[src/rtl/tt_slot_mux_pkg.sv]
// rtl/tt_slot_mux_pkg.sv - shared types and widths for the tiny-tapeout slot selector
//
// Holds the HOLD/RUN state encoding, the width of the slot-reset hold
// counter, and the width of the optional output-activity counter.

package tt_slot_mux_pkg;

    typedef enum logic {
        ST_HOLD = 1'b0,
        ST_RUN  = 1'b1
    } state_e;

    // Hold counter width; RST_CYCLES must fit (1..255).
    localparam int CNT_W = 8;

    // Saturating activity counter width.
    localparam int ACT_W = 16;

endpackage

[src/rtl/tt_sync_bus.sv]
// rtl/tt_sync_bus.sv - multi-bit pad input synchroniser
//
// Purpose: passes an asynchronous bus through STAGES flop stages. Each bit
// is synchronised independently; the bus is not treated as a coherent word.
// Ports:
//   clock  - sampling clock
//   reset  - asynchronous active-high reset, clears every stage to 0
//   d_i    - asynchronous input bus [W-1:0]
//   q_o    - output of the last stage [W-1:0]

module tt_sync_bus #(
    parameter int W      = 8,
    parameter int STAGES = 2
) (
    input  logic         clock,
    input  logic         reset,
    input  logic [W-1:0] d_i,
    output logic [W-1:0] q_o
);

    logic [W-1:0] stage_q [STAGES];
    logic [W-1:0] stage_d [STAGES];

    always_comb begin
        stage_d[0] = d_i;
        for (int i = 1; i < STAGES; i++) begin
            stage_d[i] = stage_q[i-1];
        end
    end

    always_ff @(posedge clock or posedge reset) begin
        if (reset) begin
            for (int i = 0; i < STAGES; i++) begin
                stage_q[i] <= '0;
            end
        end else begin
            for (int i = 0; i < STAGES; i++) begin
                stage_q[i] <= stage_d[i];
            end
        end
    end

    assign q_o = stage_q[STAGES-1];

endmodule

[src/rtl/tt_slot_mux.sv]
// rtl/tt_slot_mux.sv - registered tiny-tapeout design selector with per-switch slot reset
//
// Purpose: broadcasts synchronised pad inputs to NUM_SLOTS designs and
// registers the selected design's outputs back to the pads. Selection
// changes through a valid/ready handshake; every accepted switch holds the
// slot reset bit for RST_CYCLES cycles before the new slot is connected.
// Optional feature macro: TT_SLOT_MUX_ACT_EN adds act_cnt_o, a saturating
// count of RUN cycles in which pad_out is about to change.
// Ports:
//   clock, reset  - clock and asynchronous active-high reset
//   sel_i         - requested slot [SEL_W-1:0]
//   sel_valid_i   - request valid; accepted when sel_ready_o is also high
//   sel_ready_o   - high while in RUN
//   sel_err_o     - one-cycle pulse after an out-of-range request is accepted
//   active_sel_o  - currently connected slot
//   pad_in        - asynchronous pad inputs [IO_W-1:0]
//   slot_in       - broadcast to all slots [IO_W-1:0]
//   slot_out      - slot k drives [k*IO_W +: IO_W]
//   pad_out       - registered output of the selected slot
//   act_cnt_o     - (TT_SLOT_MUX_ACT_EN only) activity count [15:0]

module tt_slot_mux
    import tt_slot_mux_pkg::*;
#(
    parameter int NUM_SLOTS   = 8,
    parameter int IO_W        = 8,
    parameter int SYNC_STAGES = 2,
    parameter int RST_CYCLES  = 4,
    parameter int RST_BIT     = 1,
    localparam int SEL_W      = $clog2(NUM_SLOTS)
) (
    input  logic                      clock,
    input  logic                      reset,
    input  logic [SEL_W-1:0]          sel_i,
    input  logic                      sel_valid_i,
    output logic                      sel_ready_o,
    output logic                      sel_err_o,
    output logic [SEL_W-1:0]          active_sel_o,
    input  logic [IO_W-1:0]           pad_in,
    output logic [IO_W-1:0]           slot_in,
    input  logic [NUM_SLOTS*IO_W-1:0] slot_out,
    output logic [IO_W-1:0]           pad_out
`ifdef TT_SLOT_MUX_ACT_EN
   ,output logic [ACT_W-1:0]          act_cnt_o
`endif
);

    localparam logic [CNT_W-1:0] RST_CNT    = CNT_W'(RST_CYCLES);
    localparam logic [IO_W-1:0]  RST_MASK   = IO_W'(1) << RST_BIT;
    localparam logic [SEL_W:0]   SLOT_LIMIT = (SEL_W+1)'(NUM_SLOTS);

    state_e           state_q, state_d;
    logic [CNT_W-1:0] cnt_q, cnt_d;
    logic [SEL_W-1:0] active_sel_q, active_sel_d;
    logic [IO_W-1:0]  pad_out_q, pad_out_d;
    logic             sel_err_q, sel_err_d;

    logic [IO_W-1:0]  pad_sync;
    logic [IO_W-1:0]  slot_sel;
    logic             sel_fire;
    logic             sel_in_range;

    // The synchroniser is never gated, so pad data is already settled when
    // a slot leaves HOLD.
    tt_sync_bus #(
        .W      (IO_W),
        .STAGES (SYNC_STAGES)
    ) u_sync (
        .clock (clock),
        .reset (reset),
        .d_i   (pad_in),
        .q_o   (pad_sync)
    );

    assign slot_sel     = slot_out[active_sel_q*IO_W +: IO_W];
    assign sel_fire     = sel_valid_i && (state_q == ST_RUN);
    // Extended by one bit so the comparison holds when NUM_SLOTS is a power of 2.
    assign sel_in_range = ({1'b0, sel_i} < SLOT_LIMIT);

    always_comb begin
        state_d      = state_q;
        cnt_d        = cnt_q;
        active_sel_d = active_sel_q;
        pad_out_d    = '0;
        sel_err_d    = 1'b0;

        case (state_q)
            ST_HOLD: begin
                if (cnt_q <= CNT_W'(1)) begin
                    state_d = ST_RUN;
                end else begin
                    cnt_d = cnt_q - CNT_W'(1);
                end
            end
            ST_RUN: begin
                pad_out_d = slot_sel;
                if (sel_fire) begin
                    if (sel_in_range) begin
                        // Output drops to 0 on the accepting edge so the old
                        // slot's data never leaks past the switch.
                        active_sel_d = sel_i;
                        cnt_d        = RST_CNT;
                        state_d      = ST_HOLD;
                        pad_out_d    = '0;
                    end else begin
                        sel_err_d = 1'b1;
                    end
                end
            end
            default: begin
                state_d = ST_HOLD;
                cnt_d   = RST_CNT;
            end
        endcase
    end

    always_ff @(posedge clock or posedge reset) begin
        if (reset) begin
            state_q      <= ST_HOLD;
            cnt_q        <= RST_CNT;
            active_sel_q <= '0;
            pad_out_q    <= '0;
            sel_err_q    <= 1'b0;
        end else begin
            state_q      <= state_d;
            cnt_q        <= cnt_d;
            active_sel_q <= active_sel_d;
            pad_out_q    <= pad_out_d;
            sel_err_q    <= sel_err_d;
        end
    end

    assign sel_ready_o  = (state_q == ST_RUN);
    assign sel_err_o    = sel_err_q;
    assign active_sel_o = active_sel_q;
    assign pad_out      = pad_out_q;
    assign slot_in      = (state_q == ST_RUN) ? pad_sync : RST_MASK;

`ifdef TT_SLOT_MUX_ACT_EN
    logic [ACT_W-1:0] act_cnt_q, act_cnt_d;

    always_comb begin
        act_cnt_d = act_cnt_q;
        if (sel_fire && sel_in_range) begin
            act_cnt_d = '0;
        end else if ((state_q == ST_RUN) && (pad_out_d != pad_out_q) && (act_cnt_q != '1)) begin
            act_cnt_d = act_cnt_q + ACT_W'(1);
        end
    end

    always_ff @(posedge clock or posedge reset) begin
        if (reset) begin
            act_cnt_q <= '0;
        end else begin
            act_cnt_q <= act_cnt_d;
        end
    end

    assign act_cnt_o = act_cnt_q;
`endif

endmodule

[config.mk]
export PLATFORM = asap7
export DESIGN_NAME = tt_slot_mux
export DESIGN_NICKNAME = d
export VERILOG_FILES = /design/src/rtl/tt_slot_mux_pkg.sv /design/src/rtl/tt_sync_bus.sv /design/src/rtl/tt_slot_mux.sv
export SDC_FILE = /design/constraint.sdc
export NUM_CORES = 1
export LEC_CHECK = 0
export BUFFER_PORTS_ARGS = -buffer_cell BUFx4_ASAP7_75t_R
export CORE_UTILIZATION = 50
export CORNER = TC
export CTS_CLUSTER_SIZE = 8
export DETAILED_ROUTE_END_ITERATION = 8
export GPL_ROUTABILITY_DRIVEN = 0
export GPL_TIMING_DRIVEN = 0
export PLACE_DENSITY = 0.82
export SLEW_MARGIN = 20
export SYNTH_ARGS = -nofsm -noshare
export SYNTH_HDL_FRONTEND = slang
export SYNTH_SLANG_ARGS = --single-unit
[constraint.sdc]
# times in ps, capacitances in fF
create_clock -name clock -period 291 [get_ports clock]
set_input_delay 43.65 -clock clock [delete_from_list [all_inputs] [get_ports clock]]
set_output_delay 43.65 -clock clock [all_outputs]
set_load 1 [all_outputs]
==> flow_summary_export.csv, run 1 <==
group,metric,value,unit
hold_path,hold_end,"cnt_q[7]",
yosys,ys_seq_elements,36,
final_layout,n_antenna_cell,0,
die,rows,29,
global_route,track_usage,9.39,%
cts,cts_buffers,5,
sta,setup_viol,0,
sta,rsz0062_at_grt,"false",
cts,clk_pin_slew_worst_paths,38,ps
sta,fin_ws,10.4,ps
power,p_per_area,15900,nW/um^2
power,power.leakage,35.1,nW
run_status,outcome,"finished, final reports clean",
placed_design,dp.cells,435,
cts,numClockSinks,36,
routing,wl,713,um
final_layout,syn_to_final_growth,45.9,%
hold_path,holdPathStages,2,
sta,hold_viol_final,0,
sta,worst_pin_slew,153,ps
sta,post-route-min-period,281,ps
cts,cts_root_buffer,"BUFx2",
placed_design,dp_hpwl,570,um
die,io_pins,99,
die,dieHeight,9.93,um
die,fp.dieW,9.93,um
power,intPower,0.439,mW
sta,drv_slew,0,
routing,wl_m3,341,um
yosys,ys_warn_count,1,
global_route,grt_pass1_wl,1.18,mm
routing,route.detailed.drc,0,
cts,clock_path_buffers,2,
setup_path,path_class,"register to primary output",
power,power_frac_comb,63.2,%
routing,avgViaCountPerCell,5.84,
routing,dr_wl_m4,89,um
setup_path,setup.worst_path.start_class,"register",
placed_design,io_buffers,96,
die,coreArea,61.7,sq um
yosys,syn_area,31.5,sq um
routing,drt_iter0_drc,58,
setup_path,reg2reg_setup_slack,47,ps
yosys,yosysUniqueCellTypes,24,
routing,first_pass_iters,3,
power,p_switching,0.292,mW
setup_path,reg2regPathDepth,4,
yosys,synthFlopType,"DFFASRHQNx1",
setup_path,end_kind,"primary output",
routing,wl_per_cell,1.57,um
routing,vias,2644,
cts,insertion_delay,54,ps
final_layout,instances_no_fill,453,
final_layout,drive_gt1_share,44.8,%
power,seq_power_share,26.1,%
job,maxCapViolations,0,
global_route,first_global_vias,2606,
placed_design,pre_cts_slack,34.2,ps
power,peakVddDrop,4.51,mV
final_layout,multi_input_area,13.6,sq um
cts,h-tree-depth,2,
routing,postRouteAntennaNets,0,
setup_path,reg2reg_to,"cnt_q[6]",
final_layout,final_common_cell,"BUFx4",
setup_path,cp_max_fo,10,
hold_path,hp-start,"sel_valid_i",
power,clockPowerShare,10.7,%
die,start_util,51.0,%
die,dieArea,98.6,sq um
global_route,grt_overflow_total,0,
sta,fin_crit_sh,96.4,%
sta,relSlewSlack,52.3,%
sta,max_freq,3.56,GHz
setup_path,r2r_start,"cnt_q[1]",
cts,ctsResizeCount,0,
global_route,grt_max_degree,37,
hold_path,hold_path_class,"input port to register",
yosys,avgSynthCellArea,0.128,sq um
power,power_switching_share,39.9,%
final_layout,seqCellArea,13.6,sq um
sta,finalSetupTns,0,ps
final_layout,most-common-layout-cells,"96 x BUFx4, 54 x INVx1, 36 x NAND2x1, 36 x DFFASRHQNx1, 36 x TIEHIx1",
setup_path,cp_data_required_time,247,ps
final_layout,final_nets,472,
setup_path,crit_arrival,237,ps
yosys,ys_seq_area_share,43.4,%
yosys,syn-instance-count,246,
yosys,synth-async-reset-ratio,100,%
sta,fin_skew,5.03,ps
final_layout,fillers,362,
routing,wl_m2,213,um
cts,cts_tree,"done",
stage by stage:
| stage | area [sq um] | power (mW) | hold slack [ps] | util [%] |
|---|---|---|---|---|
| after floorplan | 33.0 | 0.550 | 33.3 | - |
| after global placement | 44.5 | 0.642 | 46.7 | 72.1 |
| after detailed placement | 44.5 | 0.648 | 47.1 | 72.1 |
| after CTS | 45.7 | 0.724 | 5.41 | 74.1 |
| after global routing | 45.9 | 0.759 | 3.72 | 74.4 |
| final | 45.9 | 0.730 | 5.31 | 74.4 |
power by group through the flow:
stage,Combinational (mW),Clock (mW),Sequential [mW]
3_5_place_dp,0.450,0,0.198
5_1_grt,0.484,0.0826,0.193
4_1_cts,0.453,0.0783,0.193
2_1_floorplan,0.357,0,0.193
3_3_place_gp,0.446,0,0.197
6_report,0.461,0.0781,0.191
final cells by class:
cell class | count | share of cell area, %
flip-flops and latches | 36 | 29.7
multi-input cells | 135 | 29.7
repair buffers | 106 | 23.0
inverters | 57 | 5.53
well taps | 58 | 3.68
tie cells | 37 | 3.53
plain buffers | 16 | 3.40
clock buffers | 5 | 0.794
clock inverters | 3 | 0.604
cells in the mapped netlist, types with 2 or more instances:
library cell / n / share of area, %
BUFx2: 9 / 2.1
OA211x2: 32 / 12
OR3x1: 18 / 5.0
AO21x1: 6 / 1.7
DFFASRHQNx1: 36 / 43
INVx1: 55 / 7.6
AND3x1: 6 / 1.7
OA21x2: 8 / 2.6
BUFx3: 2 / 0.56
BUFx6f: 5 / 2.3
INVx2: 2 / 0.37
NAND2x1: 36 / 10
AOI21x1: 11 / 4.1
NOR2x1: 8 / 2.2
AND4x1: 3 / 0.97
worst max path at each step:
stage | cells past startpoint | endpoint | start
after floorplan | 5 | pad_out[0] | active_sel_o[0]
after detailed placement | 5 | pad_out[1] | active_sel_o[0]
after CTS | 3 | active_sel_o[0] | active_sel_o[0]
after global placement | 5 | pad_out[1] | active_sel_o[0]
final | 3 | active_sel_o[2] | active_sel_o[2]
after global routing | 3 | active_sel_o[2] | active_sel_o[2]
cell families after synthesis:
group,after synthesis,share of synthesized area [%]
XOR/XNOR,1,0.510
AO/OA/AOI/OAI,60,21.5
buffers and inverters,73,13.0
other,2,0.278
AND/OR/NAND/NOR,74,21.4
flip-flops,36,43.4
worst max-delay path, cell delays in order, from the launching register on:
cell and delay, ps:
DFFASRHQNx1 61, BUFx2 33, INVx1 43, BUFx4 42
timing repair:
item	in CTS	in global routing
hold buffers	8	0
endpoints found under the setup margin	0	1
hold endpoints to repair	8	0
setup buffers	0	2
metal layers:
metal	part of all wire (%)	GRT usage (%)	vias to the layer above
M1	-	-	1049
M6	0	0	0
M7	0	0	-
M2	30	17.7	1328
M5	9.5	5.26	2
M4	12	4.92	70
M3	48	18.5	195
registers in the layout (all words and copies together), names as in the netlist:
name,cells
u_sync.q_o,8
pad_out,8
sel_ready_o,1
cnt_q,8
u_sync.stage_d,8
active_sel_o,3
(Power assumes the default switching activity.)
==> run 2: changes to the inputs <==
- ABC_AREA: unset -> 1
- PLACE_DENSITY: 0.82 -> 0.81
==> flow_summary_export.csv, run 2 <==
group,metric,value,unit
sta,relSlewSlack,49.0,%
die,start_util,51.7,%
hold_path,hold_path_class,"input port to register",
sta,holdWs,8.38,ps
setup_path,crit_end,"active_sel_o[0]",
cts,numClockSinks,36,
cts,clk_pin_slew_worst_paths,36,ps
power,power,0.771,mW
setup_path,reg2regPathDepth,6,
cts,cts_buffers,5,
routing,postRouteAntennaNets,0,
placed_design,pre_cts_slack,18.8,ps
yosys,ys_seq_elements,36,
routing,wl_per_cell,1.66,um
setup_path,r2r_start,"sel_ready_o",
routing,avgViaCountPerCell,5.84,
yosys,syn-instance-count,240,
yosys,synth_most_common_cell,"DFFASRHQNx1",
sta,hold_viol_final,0,
routing,wl,739,um
power,p_switching,0.325,mW
placed_design,dp_hpwl,604,um
die,io_pins,99,
setup_path,cp_max_fo,10,
setup_path,startpoint,"active_sel_o[0]",
sta,finalSetupTns,0,ps
sta,fin_skew,5.53,ps
routing,drt_iter0_drc,32,
sta,setup_viol,0,
yosys,ys_warn_count,1,
final_layout,syn_to_final_growth,45.3,%
routing,vias,2606,
final_layout,final_common_cell,"BUFx4",
run_status,outcome,"finished, final reports clean",
placed_design,post_dp_cell_area,45.5,sq um
cts,cts_tree,"done",
yosys,ys_top_cells_by_area,"DFFASRHQNx1 42%, AOI21x1 10%, OA21x2 7.6%",
setup_path,reg2reg_setup_slack,14,ps
sta,post-route-min-period,279,ps
global_route,grt_pass1_wl,1.18,mm
global_route,track_usage,9.47,%
power,power.leakage,37.6,nW
power,power_frac_comb,65.6,%
global_route,first_global_vias,2644,
sta,max_freq,3.58,GHz
setup_path,path_class,"register to primary output",
final_layout,design_area,47.0,sq um
die,rows,29,
yosys,yosysUniqueCellTypes,24,
power,seq_power_share,23.5,%
routing,first_pass_iters,2,
die,dieArea,101,sq um
cts,insertion_delay,53,ps
yosys,synth_area_leader_cell,"DFFASRHQNx1",
yosys,avgSynthCellArea,0.135,sq um
yosys,syn_area,32.3,sq um
cts,h-tree-depth,2,
job,maxCapViolations,0,
yosys,synth_top_area_share,42.2,%
setup_path,cp_data_required_time,247,ps
placed_design,io_buffers,97,
yosys,ys_seq_area_share,42.2,%
sta,fin_ws,11.9,ps
yosys,synthFlopType,"DFFASRHQNx1",
final_layout,final_nets,465,
final_layout,n_antenna_cell,0,
setup_path,crit_arrival,235,ps
power,power_switching_share,42.2,%
power,clockPowerShare,10.9,%
cts,cts_root_buffer,"BUFx2",
sta,fin_crit_sh,95.9,%
setup_path,reg2reg_to,"cnt_q[7]",
die,dieHeight,10.0,um
sta,rsz0062_at_grt,"false",
power,p_per_area,16400,nW/um^2
sta,drv_slew,0,
power,peakVddDrop,6.08,mV
setup_path,end_kind,"primary output",
final_layout,fillers,342,
global_route,grt_max_degree,37,
routing,route.detailed.drc,0,
setup_path,setup.worst_path.start_class,"register",
cts,clock_path_buffers,2,
yosys,synth-async-reset-ratio,100,%
die,coreArea,62.6,sq um
yosys,synth_common_cells,"36 x DFFASRHQNx1, 33 x INVx1, 28 x AOI21x1",
global_route,grt_overflow_total,0,
final_layout,most-common-layout-cells,"97 x BUFx4, 36 x DFFASRHQNx1, 36 x TIEHIx1",
die,fp.dieW,10.0,um
power,intPower,0.445,mW
sta,worst_pin_slew,163,ps
final_layout,drive_gt1_share,47.9,%
run 2: through the flow:
| step | utilization (%) | std cells |
|---|---|---|
| floorplan | - | 275 |
| global route | 75.1 | 446 |
| detailed placement | 72.6 | 430 |
| CTS | 74.9 | 446 |
| finish | 75.1 | 446 |
| global placement | 72.6 | 430 |
run 2: final cells by class:
cell class                 instances  area, sq um  area share, %
clock inverter                     1       0.0875          0.186
buffer                            15         1.53           3.26
tie                               37         1.62           3.45
clock buffer                       7        0.612           1.30
multi-input combinational        152         15.6           33.3
tap                               58         1.69           3.60
timing repair buffer             105         10.5           22.3
sequential                        36         13.6           29.1
inverter                          35         1.66           3.54
run 2: power groups by stage:
stage                     Clock [mW]  Sequential [mW]  Combinational, mW
after floorplan                    0            0.183              0.404
after global placement             0            0.185              0.488
after detailed placement           0            0.185              0.494
after CTS                     0.0852            0.181              0.501
after global routing          0.0896            0.183              0.527
final                         0.0842            0.181              0.505
run 2: kinds of logic (layout without fill, tap and decap cells):
kind of cell / count (synthesis) / count (layout) / share of synthesized area (%)
xor+xnor: 3 / 3 / 1.49
compound gates: 94 / 94 / 31.0
other cells: 2 / 37 / 0.271
flops: 36 / 36 / 42.2
buf+inv: 50 / 163 / 9.11
simple gates: 55 / 55 / 15.9
run 2: worst min-delay path by stage:
stage,startpoint,to,slack (ps),cells past startpoint
floorplan,pad_in[0],u_sync.stage_d[0],33,0
global placement,u_sync.stage_d[0],u_sync.q_o[0],47,1
detailed placement,u_sync.stage_d[5],u_sync.q_o[5],47,1
CTS,pad_in[6],u_sync.stage_d[6],9,2
global route,pad_in[1],u_sync.stage_d[1],4,2
finish,pad_in[1],u_sync.stage_d[1],8,2
run 2: metal layers:
| layer | routed length, um | global-route usage [%] | share of wire (%) | vias up |
|---|---|---|---|---|
| M1 | - | - | - | 1028 |
| M2 | 220 | 17.2 | 30 | 1336 |
| M3 | 348 | 18.4 | 47 | 178 |
| M4 | 104 | 5.88 | 14 | 64 |
| M5 | 65 | 5.49 | 8.8 | 0 |
| M6 | 0 | 0 | 0 | 0 |
| M7 | 0 | 0 | 0 | - |
run 2: timing repair:
action,in CTS,in global routing
endpoints found under the setup margin,2,3
resized for setup,6,5
pin swaps,0,0
setup buffers,0,0
hold endpoints to repair,8,0
hold buffers,8,0
run 2: critical path, cell delays in order (launching register included):
cell         delay (ps)
DFFASRHQNx1          63
BUFx3                27
INVx4                14
BUFx6f               23
BUFx4f               25
BUFx4                28
